===== config.mk =====
export PLATFORM = asap7
export DESIGN_NAME = tick_timer_arbiter
export DESIGN_NICKNAME = d
export VERILOG_FILES = /design/src/rtl/tick_timer_arbiter.sv
export SDC_FILE = /design/constraint.sdc
export NUM_CORES = 1
export LEC_CHECK = 0
export BUFFER_PORTS_ARGS = -buffer_cell BUFx2_ASAP7_75t_R
export CORE_MARGIN = 2
export CORE_UTILIZATION = 45
export CORNER = WC
export CTS_CLUSTER_DIAMETER = 30
export DETAILED_ROUTE_END_ITERATION = 8
export PLACE_DENSITY = 0.81
export SYNTH_ARGS = -nofsm -noshare
export SYNTH_HDL_FRONTEND = slang
export SYNTH_SLANG_ARGS = --single-unit

===== constraint.sdc =====
# times in ps, capacitances in fF
create_clock -name clk -period 460 [get_ports clk]
set_input_delay 115 -clock clk [delete_from_list [all_inputs] [get_ports clk]]
set_output_delay 115 -clock clk [all_outputs]
set_load 5 [all_outputs]

===== src/rtl/tick_timer_arbiter.sv =====
// tick_timer_arbiter: round-robin sharing of one tick generator, with the
// final count returned per requester over a valid/ready result port.
module tick_timer_arbiter #(
    parameter int N_REQ = 4,
    parameter int TICK_W = 17,
    parameter int MAX_TICKS = 96000,
    localparam int ID_W = $clog2(N_REQ)
) (
    input  logic              clk,
    input  logic              rst_n,
    input  logic [N_REQ-1:0]  req,
    output logic [N_REQ-1:0]  gnt,
    output logic              tg_start,
    input  logic [TICK_W-1:0] tg_ticks,
    output logic              res_valid,
    input  logic              res_ready,
    output logic [TICK_W-1:0] res_ticks,
    output logic [ID_W-1:0]   res_id,
    output logic              res_timeout,
    output logic              busy
);
    typedef enum logic [1:0] {IDLE, RUN, REPORT} state_t;
    state_t              state_q;
    logic [ID_W-1:0]     owner_q, last_q, sel_d;
    logic                hit_d;
    logic [N_REQ-1:0]    gnt_q;
    logic                tg_start_q, res_valid_q, res_timeout_q;
    logic [TICK_W-1:0]   res_ticks_q;
    logic [ID_W-1:0]     res_id_q;
    int                  idx;
    // Descending scan so the nearest set bit after last_q is assigned last and wins.
    always_comb begin
        sel_d = last_q;
        hit_d = 1'b0;
        idx = 0;
        for (int k = N_REQ; k >= 1; k--) begin
            idx = (int'(last_q) + k) % N_REQ;
            if (req[ID_W'(idx)]) begin
                sel_d = ID_W'(idx);
                hit_d = 1'b1;
            end
        end
    end
    always_ff @(posedge clk) begin
        if (!rst_n) begin
            state_q       <= IDLE;
            last_q        <= ID_W'(N_REQ - 1);
            owner_q       <= '0;
            gnt_q         <= '0;
            tg_start_q    <= 1'b0;
            res_valid_q   <= 1'b0;
            res_ticks_q   <= '0;
            res_id_q      <= '0;
            res_timeout_q <= 1'b0;
        end else begin
            case (state_q)
                IDLE: if (hit_d) begin
                    owner_q    <= sel_d;
                    last_q     <= sel_d;
                    gnt_q      <= {{(N_REQ-1){1'b0}}, 1'b1} << sel_d;
                    tg_start_q <= 1'b1;
                    state_q    <= RUN;
                end
                // A still-held request at exit can only mean saturation, since release has priority.
                RUN: if (!req[owner_q] || tg_ticks >= TICK_W'(MAX_TICKS)) begin
                    res_ticks_q   <= tg_ticks;
                    res_timeout_q <= req[owner_q];
                    res_id_q      <= owner_q;
                    res_valid_q   <= 1'b1;
                    tg_start_q    <= 1'b0;
                    gnt_q         <= '0;
                    state_q       <= REPORT;
                end
                REPORT: if (res_ready) begin
                    res_valid_q <= 1'b0;
                    state_q     <= IDLE;
                end
                default: state_q <= IDLE;
            endcase
        end
    end
    assign gnt         = gnt_q;
    assign tg_start    = tg_start_q;
    assign res_valid   = res_valid_q;
    assign res_ticks   = res_ticks_q;
    assign res_id      = res_id_q;
    assign res_timeout = res_timeout_q;
    assign busy        = state_q != IDLE;
endmodule


===== asap7_excerpts/config.mk =====
# From asap7/config.mk (excerpt)
# A value set with ?= is a default, which the design's own settings replace.
export DONT_USE_CELLS          = *x1p*_ASAP7* *xp*_ASAP7*
export DONT_USE_CELLS          += SDF* ICG*
export PLACE_DENSITY ?= 0.60
export MIN_ROUTING_LAYER       ?= M2
export MIN_CLK_ROUTING_LAYER   ?= M4
export MAX_ROUTING_LAYER       ?= M7

===== asap7_excerpts/tech.lef =====
# From asap7/lef/asap7_tech_1x_201209.lef (excerpt)
LAYER M1
  TYPE ROUTING ;
  DIRECTION VERTICAL ;
  PITCH 0.036 ;
  WIDTH 0.018 ;
END M1
LAYER M2
  TYPE ROUTING ;
  DIRECTION HORIZONTAL ;
  WIDTH 0.018 ;
  PITCH 0.045 0.036 ;
END M2
LAYER M3
  TYPE ROUTING ;
  DIRECTION VERTICAL ;
  PITCH 0.036 ;
  WIDTH 0.018 ;
END M3
LAYER M4
  TYPE ROUTING ;
  DIRECTION HORIZONTAL ;
  PITCH 0.048 ;
  WIDTH 0.024 ;
END M4
LAYER M5
  TYPE ROUTING ;
  DIRECTION VERTICAL ;
  PITCH 0.048 ;
  WIDTH 0.024 ;
END M5
LAYER M6
  TYPE ROUTING ;
  DIRECTION HORIZONTAL ;
  PITCH 0.064 ;
  WIDTH 0.032 ;
END M6
LAYER M7
  TYPE ROUTING ;
  DIRECTION VERTICAL ;
  PITCH 0.064 ;
  WIDTH 0.032 ;
  TYPE ROUTING ;
  DIRECTION VERTICAL ;
END M7
# From asap7/lef/asap7sc7p5t_28_R_1x_220121a.lef (excerpt)
SITE asap7sc7p5t
  CLASS CORE ;
  SIZE 0.054 BY 0.270 ;
END asap7sc7p5t

===== asap7_excerpts/setRC.tcl =====
# From asap7/setRC.tcl (excerpt)
# kohm/um and fF/um, for estimates until the routed wires are extracted.
set_layer_rc -layer M2 -resistance 4.62311E-02 -capacitance 1.84542E-01
set_layer_rc -layer M3 -resistance 3.63251E-02 -capacitance 1.53955E-01
set_layer_rc -layer M4 -resistance 2.03083E-02 -capacitance 1.89434E-01
set_layer_rc -layer M5 -resistance 1.93005E-02 -capacitance 1.71593E-01
set_layer_rc -layer M6 -resistance 1.18619E-02 -capacitance 1.76146E-01
set_layer_rc -layer M7 -resistance 1.25311E-02 -capacitance 1.47030E-01
set_wire_rc -signal -resistance 3.23151E-02 -capacitance 1.73323E-01
set_wire_rc -clock -resistance 5.13971E-02 -capacitance 1.44549E-01

===== asap7_excerpts/cells.lib =====
/* An excerpt, not the whole library; the values are those that the flow read. It holds, for a
   selection of cell families, the type with the most total area after synthesis of run 1. Some
   cells of the worst setup path after layout of run 1 are included. Some of that path's arcs have
   their delay table, with only the index points near the path's slews and loads. Further tables are
   examples, with their first few index points only. Units and nominal conditions, the same in each
   file, are given once. Everything else is left out. */
/* asap7/lib/NLDM/asap7sc7p5t_INVBUF_RVT_SS_nldm_220122.lib.gz */
library (asap7sc7p5t_INVBUF_RVT_SS_nldm_211120) {
  delay_model : table_lookup;
  capacitive_load_unit (1,ff);
  leakage_power_unit : "1pW";
  time_unit : "1ps";
  voltage_unit : "1V";
  nom_temperature : 100;
  nom_voltage : 0.63;
  operating_conditions (PVT_0P63V_100C) {
    process : 1;
    temperature : 100;
    voltage : 0.63;
  }
  lu_table_template (delay_template_7x7_x1) {
    variable_1 : input_net_transition;
    variable_2 : total_output_net_capacitance;
  }
  cell (BUFx2_ASAP7_75t_R) {
    area : 0.0729;
    pin (Y) {
      direction : output;
      function : "A";
      max_capacitance : 92.16;
      timing () {
        related_pin : "A";
        timing_sense : positive_unate;
        timing_type : combinational;
        cell_rise (delay_template_7x7_x1) {
          index_1 ("10, 20, 40, 80");
          index_2 ("1.44, 2.88, 5.76, 11.52");
          values ( \
            "26.3042, 31.6256, 41.1868, 59.9505", \
            "29.897, 35.1704, 44.8399, 63.53", \
            "36.702, 41.9959, 51.6744, 70.2806", \
            "46.8935, 52.3365, 62.1418, 80.8792" \
          );
        }
      }
    }
    pin (A) {
      direction : input;
      capacitance : 0.5065;
    }
  }
}
/* asap7/lib/NLDM/asap7sc7p5t_OA_RVT_SS_nldm_211120.lib.gz */
library (asap7sc7p5t_OA_RVT_SS_nldm_211120) {
  power_lut_template (power_template_7x7_x1) {
    variable_1 : input_transition_time;
    variable_2 : total_output_net_capacitance;
  }
  cell (OA211x2_ASAP7_75t_R) {
    area : 0.11664;
    leakage_power () {
      value : 2244.72;
    }
    pin (Y) {
      direction : output;
      function : "(A1 * B * C) + (A2 * B * C)";
      max_capacitance : 92.16;
      internal_power () {
        related_pin : "C";
        when : "(!A1 * A2 * B)";
        rise_power (power_template_7x7_x1) {
          index_1 ("5, 10, 20");
          index_2 ("1.44, 2.88");
          values ( \
            "0.144204, 0.147983", \
            "0.143526, 0.147316", \
            "0.142332, 0.146423" \
          );
        }
      }
    }
    pin (A1) {
      direction : input;
      capacitance : 0.452518;
    }
    pin (A2) {
      direction : input;
      capacitance : 0.481403;
    }
    pin (B) {
      direction : input;
      capacitance : 0.364942;
    }
    pin (C) {
      direction : input;
      capacitance : 0.375156;
    }
  }
}
/* asap7/lib/NLDM/asap7sc7p5t_SEQ_RVT_SS_nldm_220123.lib */
library (asap7sc7p5t_SEQ_RVT_SS_nldm_220123) {
  lu_table_template (delay_template_7x7) {
    variable_1 : input_net_transition;
    variable_2 : total_output_net_capacitance;
  }
  power_lut_template (passive_power_template_7x1) {
    variable_1 : input_transition_time;
  }
  cell (DFFHQNx1_ASAP7_75t_R) {
    area : 0.2916;
    leakage_power () {
      value : 3148.24;
    }
    pin (QN) {
      direction : output;
      function : "IQN";
      max_capacitance : 46.08;
      timing () {
        related_pin : "CLK";
        timing_sense : non_unate;
        timing_type : rising_edge;
        cell_fall (delay_template_7x7) {
          index_1 ("40, 80");
          index_2 ("2.88, 5.76");
          values ( \
            "102.591, 121.647", \
            "113.216, 132.27" \
          );
        }
      }
    }
    pin (CLK) {
      direction : input;
      capacitance : 0.446638;
      internal_power () {
        when : "(!D * !QN)";
        fall_power (passive_power_template_7x1) {
          index_1 ("5, 10");
          values ( \
            "0.451302, 0.449199" \
          );
        }
      }
    }
    pin (D) {
      direction : input;
      capacitance : 0.524726;
    }
    ff (IQN,IQNN) {
      clocked_on : "CLK";
      next_state : "!D";
    }
  }
}
/* asap7/lib/NLDM/asap7sc7p5t_SIMPLE_RVT_SS_nldm_211120.lib.gz */
library (asap7sc7p5t_SIMPLE_RVT_SS_nldm_211120) {
  lu_table_template (delay_template_7x7_x1) {
    variable_1 : input_net_transition;
    variable_2 : total_output_net_capacitance;
  }
  cell (NAND2x1_ASAP7_75t_R) {
    area : 0.08748;
    leakage_power () {
      value : 1019.9;
    }
    pin (Y) {
      direction : output;
      function : "(!A) + (!B)";
      max_capacitance : 46.08;
      timing () {
        related_pin : "A";
        timing_sense : negative_unate;
        timing_type : combinational;
        cell_rise (delay_template_7x7_x1) {
          index_1 ("40, 80, 160, 320");
          index_2 ("0.72, 1.44");
          values ( \
            "27.0473, 32.5429", \
            "36.5192, 44.0199", \
            "49.6106, 59.9014", \
            "67.8863, 81.7722" \
          );
        }
      }
    }
    pin (A) {
      direction : input;
      capacitance : 0.924899;
    }
    pin (B) {
      direction : input;
      capacitance : 0.924444;
    }
  }
}

# Cells and area after synthesis of run 1, for the excerpt's cell types
synth_cell_usage:
  columns: ["cell", "n", "total_area_um2"]
  rows:
  - ["DFFHQNx1", 32, 9.331]
  - ["OA211x2", 21, 2.449]
  - ["NAND2x1", 25, 2.187]
  - ["BUFx2", 10, 0.729]
  - ["types not in the excerpt (22)", 106, 9.375]
  - ["all cells", 194, 24.072]

# Slew, load and delay along the final worst setup path of run 1
# Loads are pin plus wire capacitance. Wire resistance can move a delay away from a plain table lookup.
layout_launch:
  path_type: "reg-to-output"
  launch_clock_arrival_ps: 76.9
layout_arcs:
  columns: ["cell", "pins", "edges", "input_wire_delay_ps", "input_transition_ps", "load_cap_fF", "cell_delay_ps"]
  rows:
  - ["DFFHQNx1", "CLK->QN", "rise->fall", 0.0, 49.8, 5.41, 121.6]
  - ["NAND2x1", "A->Y", "fall->rise", 0.5, 81.1, 0.67, 36.1]
  - ["BUFx2", "A->Y", "rise->rise", 0.1, 37.3, 5.24, 48.7]
layout_capture:
  t_arrival_ps: 284.5
  t_required_ps: 345.0
  slack_ps: 60.5

==> flow_summary.toml, run 1 <==
[worst_hold_path]
worst_hold_startpoint = "rst_n"
min_path_cells = 2
hp-class = "input port to register"
hold_end = "last_q[0]$_SDFFE_PN1P_"

[power_and_ir_drop]
leakagePower_nw = 323
peakVddDrop_mv = 2.18
finalPower_w = 0.000251
cellPowerDensity_nw_per_um2 = 9010

[timing]
worst_pin_slew_ps = 96.1
hold_ws_ps = 75.2
period_share_pct = 86.9
finalHoldViolations = 0
clock.fmax_ghz = 2.50
finalSetupTns_ps = 0
max_slew_margin_pct = 70.0
grt_setup_unrepaired = "false"
min_period_ps = 400
finalSetupViolations = 0
skew_ps = 6.48
slew_viol_final = 0

[synth]
yosysUniqueCellTypes = 26
synth_xor_area_share_pct = 0
yosys_warnings = 1
synth_nets = 218
synth-compound-area-share_pct = 23.9
yosys.area_share.simple_pct = 18.8
ys_seq_elements = 32
netlist_area_um2 = 24.1
synth_area_leaders = "DFFHQNx1 (39%), OA211x2 (10%), NAND2x1 (9.1%), BUFx3 (7.3%), INVx1 (6.7%)"
synth.top_cell.area_share_pct = 38.8
synth.largest_area_cell = "DFFHQNx1"
ys_seq_area_share_pct = 38.8
synth_comb_area_leader = "compound AO/OA/AOI/OAI gates"
synth_cells = 194
syn_area_per_cell_um2 = 0.124
synth_fa_ha_area_share_pct = 0

[critical_path]
path_cells = "NAND2x1 -> BUFx2"
r2r_end = "res_ticks[0]$_SDFFE_PN0P_"
critPathMaxFanout = 6
r2r_slack_ps = 78
r2r_cells = 6
cp_top_family = "flip-flops"
crit_buf_inv = 1
crit_type = "register to primary output"
slowest_stage = "DFFHQNx1"
timing.rr.start = "state_q[0]$_SDFFE_PN0P_"
critPathArrivalTime_ps = 285
crit_required_ps = 345
startpoint_type = "register"
slowest_delay_ps = 122
cp-end-kind = "primary output"

[floorplan]
dieArea_um2 = 128
initial_utilization_pct = 47.4
core_area_um2 = 50.8
io_pins = 51
rows = 26
die_width_um = 11.3
dieHeight_um = 11.3

[cells_and_area]
area_growth_syn_to_layout_pct = 15.9
layout_common_cells = "BUFx2 (58), INVx1 (37), DFFHQNx1 (32)"
fillCellCount = 275
drive_above_1_share_pct = 42.0
fin_cells = 276
fin_nets = 247
diodes = 0
final_common_cell = "BUFx2"

[cts]
clock_latency_ps = 77
numCtsBuffers = 5
cts.clk_slew.worst_paths_ps = 50
cts_hold_buf = 0
clock-root-buffer = "BUFx2"
ctsResizeCount = 0
cts-htree-levels = 2
cts_tree = "built"
clock_path_buffers = 2
post-cts-setup-buffers = 0
clock-sinks = 32

[placed_design]
hpwl_um = 365
portBuffers = 50
place_congestion = 0.512
place_inst = 268

[route]
remaining_drc_errors = 0
antenna_left = 0
wl_um = 467
wl_per_cell_um = 1.69
drtIter0Drc = 72
num_vias = 1618
drtPass1Iterations = 3
vias_per_cell = 5.86

[global_routing]
grt_max_degree = 33
grt_use_total_pct = 4.44
grt_pass1_vias = 1513
grt_pass1_wl_um = 722
gr-total-overflow = 0

[run]
cap_viol_max_count = 0

[run_status]
status = "finished, final reports clean"
==> power by group <==
group | switching [W] | internal [W] | total, W | leakage (nW)
Combinational | 0.0000541 | 0.0000410 | 0.0000953 | 215
Clock | 0.0000237 | 0.0000336 | 0.0000573 | 19.9
Sequential | 0.0000103 | 0.0000884 | 0.0000988 | 88.1
==> logic make-up after synthesis <==
logic type	count (synthesis)
buffers and inverters	70
and+or+nand+nor	48
AOI/OAI and AO/OA	44
DFF	32
==> worst max path at each step <==
| stage | startpoint | endpoint | slack [ps] | cells past startpoint |
|---|---|---|---|---|
| after global placement | tg_ticks[14] | res_ticks[8]$_SDFFE_PN0P_ | 58 | 7 |
| after global routing | state_q[1]$_SDFFE_PN0P_ | busy | 48 | 2 |
| after CTS | state_q[1]$_SDFFE_PN0P_ | busy | 58 | 2 |
| after floorplan | req[3] | gnt[0]$_SDFFE_PN0P_ | 80 | 5 |
| after detailed placement | req[0] | res_ticks[9]$_SDFFE_PN0P_ | 54 | 7 |
| final | state_q[1]$_SDFFE_PN0P_ | busy | 60 | 2 |
==> cells in the mapped netlist (all sizes together) <==
| library cell | number |
|---|---|
| OR4 | 2 |
| AO211 | 2 |
| OR2 | 1 |
| AO221 | 1 |
| AND2 | 5 |
| AO31 | 1 |
| BUF | 32 |
| AO32 | 4 |
| AND4 | 1 |
| NAND2 | 25 |
| INV | 38 |
| OAI21 | 1 |
| OA21 | 1 |
| OR3 | 2 |
| AO21 | 5 |
| AND3 | 5 |
| OA211 | 21 |
| DFFHQN | 32 |
| AOI221 | 1 |
| AOI211 | 5 |
| AO22 | 2 |
| NOR2 | 3 |
| NAND3 | 4 |
==> metal layers <==
metal / track usage, % / wire length (um)
M2: 9.97 / 198
M3: 7.67 / 189
M4: 2.49 / 54
M5: 1.80 / 25
M6: 0 / 0
M7: 0 / 0
==> layout make-up <==
cell class,instances,area (um2),share of cell area [%]
multi-input combinational,92,10.3,36.9
tap,52,1.52,5.43
clock inverter,1,0.0729,0.261
timing repair buffer,54,4.01,14.4
inverter,38,1.68,6.01
clock buffer,7,1.01,3.61
sequential,32,9.33,33.4
==> metrics by stage <==
stage               util [%]  setup slack (ps)  instance area [um2]
floorplan                  -              79.6                 24.1
global placement        52.8              57.6                 26.8
detailed placement      52.8              53.8                 26.8
CTS                     54.9              58.0                 27.9
global route            54.9              48.1                 27.9
finish                  54.9              60.5                 27.9
==> sequential cells by signal (all words and copies together) (netlist names) <==
| register | count |
|---|---|
| res_valid | 1 |
| last_q | 2 |
| state_q | 2 |
| res_id | 2 |
| owner_q | 2 |
| res_ticks | 17 |
| gnt | 4 |
| tg_start | 1 |
| res_timeout | 1 |
(Power assumes the default switching activity.)
==> run 2: changes to the inputs <==
- BUFFER_PORTS_ARGS: -buffer_cell BUFx2_ASAP7_75t_R -> default
- DONT_BUFFER_PORTS: default -> 1
- PLACE_DENSITY: 0.81 -> 0.72
==> flow_summary.toml, run 2 (synthesis results as in run 1) <==
[route]
num_vias = 1443
remaining_drc_errors = 0
drtIter0Drc = 85
wl_per_cell_um = 2.07
drtPass1Iterations = 4
antenna_left = 0
vias_per_cell = 6.41
wl_um = 465

[placed_design]
hpwl_um = 376
place_inst = 217
portBuffers = 0
place_congestion = 0.509

[cells_and_area]
layout_common_cells = "INVx1 (37), DFFHQNx1 (32), NAND2x1 (25)"
largest_register_ffs = 17
fin_nets = 196
register_area_um2 = 9.33
fin_util_pct = 46.8
final_common_cell = "INVx1"
diodes = 0
multi_input_area_um2 = 10.3
fillCellCount = 273
drive_above_1_share_pct = 24.9
fin_cells = 225
area_growth_syn_to_layout_pct = -1.15

[floorplan]
rows = 26
dieArea_um2 = 128
initial_utilization_pct = 47.4
core_area_um2 = 50.8
dieHeight_um = 11.3
die_width_um = 11.3
io_pins = 51

[cts]
cts_hold_buf = 0
cts_tree = "built"
ctsResizeCount = 0
cts-htree-levels = 2
post-cts-setup-buffers = 0
cts.clk_slew.worst_paths_ps = 47
clock-root-buffer = "BUFx2"
clock_latency_ps = 75
numCtsBuffers = 5
clock_path_buffers = 2
clock-sinks = 32

[global_routing]
gr-total-overflow = 0
grt_pass1_vias = 1428
grt_pass1_wl_um = 724
grt_max_degree = 30
grt_use_total_pct = 4.52

[power_and_ir_drop]
leakagePower_nw = 244
cellPowerDensity_nw_per_um2 = 9170
peakVddDrop_mv = 1.40

[critical_path]
timing.rr.start = "state_q[0]$_SDFFE_PN0P_"
r2r_end = "res_ticks[13]$_SDFFE_PN0P_"
slowest_stage = "DFFHQNx1"
path_common_cell = "NAND2x1"
endpoint = "res_ticks[13]$_SDFFE_PN0P_"
worstSetupStartpoint = "state_q[0]$_SDFFE_PN0P_"
cp-end-kind = "register"
r2r_cells = 6
crit_type = "register to register"
critPathMaxFanout = 25
crit_required_ps = 531
slowest_delay_ps = 112
path_cells = "INVx1 -> NAND2x1 -> AO31x2 -> BUFx5 -> NAND2x1 -> OA211x2"
startpoint_type = "register"
r2r_slack_ps = 42
critPathArrivalTime_ps = 489

[run]
cap_viol_max_count = 0

[timing]
grt_setup_unrepaired = "false"
finalSetupTns_ps = 0
hold_ws_ps = 20.8
finalHoldViolations = 0
slew_viol_final = 0
worst_pin_slew_ps = 94.7
max_slew_margin_pct = 70.4
clock.fmax_ghz = 2.39
finalSetupViolations = 0
min_period_ps = 418
skew_ps = 7.09
period_share_pct = 90.9

[run_status]
status = "finished, final reports clean"

[worst_hold_path]
hp-class = "input port to register"
-- run 2: worst min path at each step --
stage                                   from                        to  slack, ps  depth (start not counted)
floorplan            owner_q[1]$_SDFFE_PN0P_   owner_q[1]$_SDFFE_PN0P_         95                          1
global placement    res_timeout$_SDFFE_PN0P_  res_timeout$_SDFFE_PN0P_         99                          2
detailed placement  res_timeout$_SDFFE_PN0P_  res_timeout$_SDFFE_PN0P_         99                          2
CTS                                    rst_n    last_q[0]$_SDFFE_PN1P_         18                          1
global route                           rst_n    last_q[0]$_SDFFE_PN1P_         15                          1
finish                                 rst_n    last_q[0]$_SDFFE_PN1P_         21                          1
-- run 2: metal layers --
metal / routed length [um] / part of all wire, % / vias up / global-route usage, %
M2: 163 / 35 / 747 / 8.65
M7: 0 / 0 / - / 0
M1: - / - / 571 / -
M4: 75 / 16 / 23 / 3.76
M6: 0 / 0 / 0 / 0
M3: 198 / 43 / 102 / 8.30
M5: 28 / 6.0 / 0 / 1.61
-- run 2: cell type report --
cell class              instances  area share [%]
clock inverters                 1           0.306
inverters                      38            7.05
flip-flops and latches         32            39.2
multi-input cells              92            43.3
clock buffers                   7            2.70
repair buffers                  3            1.10
well taps                      52            6.37
-- run 2: critical path, delay by kind of cell, from the launching register on --
kind / cells / cell delay (ps)
simple gates: 2 / 60
flops: 1 / 112
compound gates: 2 / 130
buf+inv: 2 / 108
-- run 2: report_power, final --
part	switching, W	total (W)	internal, W
logic	0.0000497	0.0000796	0.0000297
clock network	0.0000220	0.0000402	0.0000182
registers	0.00000984	0.0000983	0.0000884
-- run 2: per-stage QoR --
stage          power (W)  cell area [um2]  setup slack (ps)
3_5_place_dp    0.000182             23.1              49.3
6_report        0.000218             23.8              42.0
4_1_cts         0.000220             23.8              42.6
2_1_floorplan   0.000189             24.1              79.6
5_1_grt         0.000227             23.8              30.6
3_3_place_gp    0.000181             23.1              55.1
==> run 3: changes to the inputs <==
- PLACE_DENSITY: 0.72 -> 0.74
- clock period: 460 -> 370 ps (I/O delays scaled with it)
==> flow_summary.toml, run 3 (synthesis results as in run 1) <==
[cts]
clock-sinks = 32
cts.clk_slew.worst_paths_ps = 49
clock_path_buffers = 2
cts-htree-levels = 2
numCtsBuffers = 5
clock_latency_ps = 75
clock-root-buffer = "BUFx2"
cts_tree = "built"

[timing]
finalSetupTns_ps = 0
slew_viol_final = 0
worst_pin_slew_ps = 95.0
grt_setup_unrepaired = "true"
max_slew_margin_pct = 70.3
skew_ps = 8.41
period_share_pct = 98.1
hold_ws_ps = 19.9
finalSetupViolations = 0
finalHoldViolations = 0
min_period_ps = 363
clock.fmax_ghz = 2.75

[global_routing]
grt_pass1_vias = 1322
grt_max_degree = 30
gr-total-overflow = 0
grt_pass1_wl_um = 661
grt_use_total_pct = 4.14

[critical_path]
slowest_delay_ps = 104
critPathArrivalTime_ps = 415
crit_buf_inv = 1
crit_required_ps = 422
critPathMaxFanout = 22
cp_top_family = "compound AO/OA/AOI/OAI gates"
crit_type = "register to register"
slowest_stage = "DFFHQNx1"
path_cells = "AND2x2 -> AO211x2 -> AO31x2 -> BUFx12f -> NAND2x1 -> OA211x2"
startpoint_type = "register"
cp-end-kind = "register"

[floorplan]
io_pins = 51
dieHeight_um = 11.3
die_width_um = 11.3
rows = 26
initial_utilization_pct = 47.4
dieArea_um2 = 128
core_area_um2 = 50.8

[power_and_ir_drop]
peakVddDrop_mv = 2.34
p_int_w = 0.000176
netSwitchingFraction_pct = 36.6
pwr-share-clk_pct = 17.5
pwr-share-comb_pct = 39.0
p_seq_share_pct = 43.5
cellPowerDensity_nw_per_um2 = 11200
leakagePower_nw = 263
switching_power_w = 0.000102

[worst_hold_path]
hp-class = "input port to register"

[placed_design]
hpwl_um = 351
dpl_cell_area_um2 = 23.5
portBuffers = 0
place_congestion = 0.511

[cells_and_area]
fillCellCount = 272
fin_nets = 207
drive_above_1_share_pct = 29.9
area_growth_syn_to_layout_pct = 3.27
fin_util_pct = 48.9
layout_common_cells = "INVx1 (37), DFFHQNx1 (32), NAND2x1 (24)"
final_cell_area_um2 = 24.9
largest_register_ffs = 17
final_common_cell = "INVx1"
diodes = 0

[run]
cap_viol_max_count = 0

[route]
wl_um = 439
drtIter0Drc = 51
vias_per_cell = 6.03
num_vias = 1423
remaining_drc_errors = 0
antenna_left = 0
wl_per_cell_um = 1.86
drtPass1Iterations = 2

[run_status]
status = "finished, final reports clean"
[run 3: cell types whose count changed in the layout (fill, tap and decap cells not counted), sizes merged]
cell	change
BUF	+11
[run 3: final cells by class]
class                           count  area, um2  share of cell area, %
Clock buffer                        7      0.642                   2.58
Clock inverter                      1     0.0729                  0.293
Inverter                           38       1.68                   6.74
Multi-Input combinational cell     92       10.4                   41.6
Sequential cell                    32       9.33                   37.5
Tap cell                           52       1.52                   6.10
Timing Repair Buffer               14       1.27                   5.10
[run 3: routing by layer]
layer | track usage [%] | wire length [um] | share of wire (%) | up-vias
M7 | 0 | 0 | 0 | -
M2 | 8.48 | 161 | 37 | 731
M4 | 3.41 | 68 | 15 | 24
M1 | - | - | - | 593
M5 | 1.97 | 36 | 8.2 | 0
M6 | 0 | 0 | 0 | 0
M3 | 6.79 | 172 | 39 | 75
[run 3: timing repair]
action,4_1_cts,5_1_grt
pin swaps,0,2
hold buffers,1,0
resized for setup,0,5
setup buffers,1,3
setup endpoints to repair,14,20
hold endpoints to repair,1,0
[run 3: path summary, 6_finish.rpt]
| path | end | slack (ps) | cells after the start | startpoint |
|---|---|---|---|---|
| max | res_ticks[2]$_SDFFE_PN0P_ | 7 | 6 | owner_q[0]$_SDFFE_PN0P_ |
| min | res_timeout$_SDFFE_PN0P_ | 20 | 1 | rst_n |
| max reg2reg | res_ticks[2]$_SDFFE_PN0P_ | 7 | 6 | owner_q[0]$_SDFFE_PN0P_ |
| min reg2reg | res_timeout$_SDFFE_PN0P_ | 99 | 2 | res_timeout$_SDFFE_PN0P_ |
[run 3: power groups by stage]
stage               clock network, W  logic, W  registers (W)
floorplan                          0  0.000111       0.000124
detailed placement                 0  0.000105       0.000125
global placement                   0  0.000104       0.000125
finish                     0.0000488  0.000109       0.000121
global route               0.0000531  0.000115       0.000122
CTS                        0.0000499  0.000106       0.000121
[run 3: metrics by stage]
step           cells  total power (W)  setup slack [ps]
2_1_floorplan    194         0.000235              9.63
3_3_place_gp     223         0.000229              12.4
3_5_place_dp     223         0.000230              5.89
4_1_cts          233         0.000277            -0.387
5_1_grt          236         0.000290             -4.09
6_report         236         0.000279              6.90
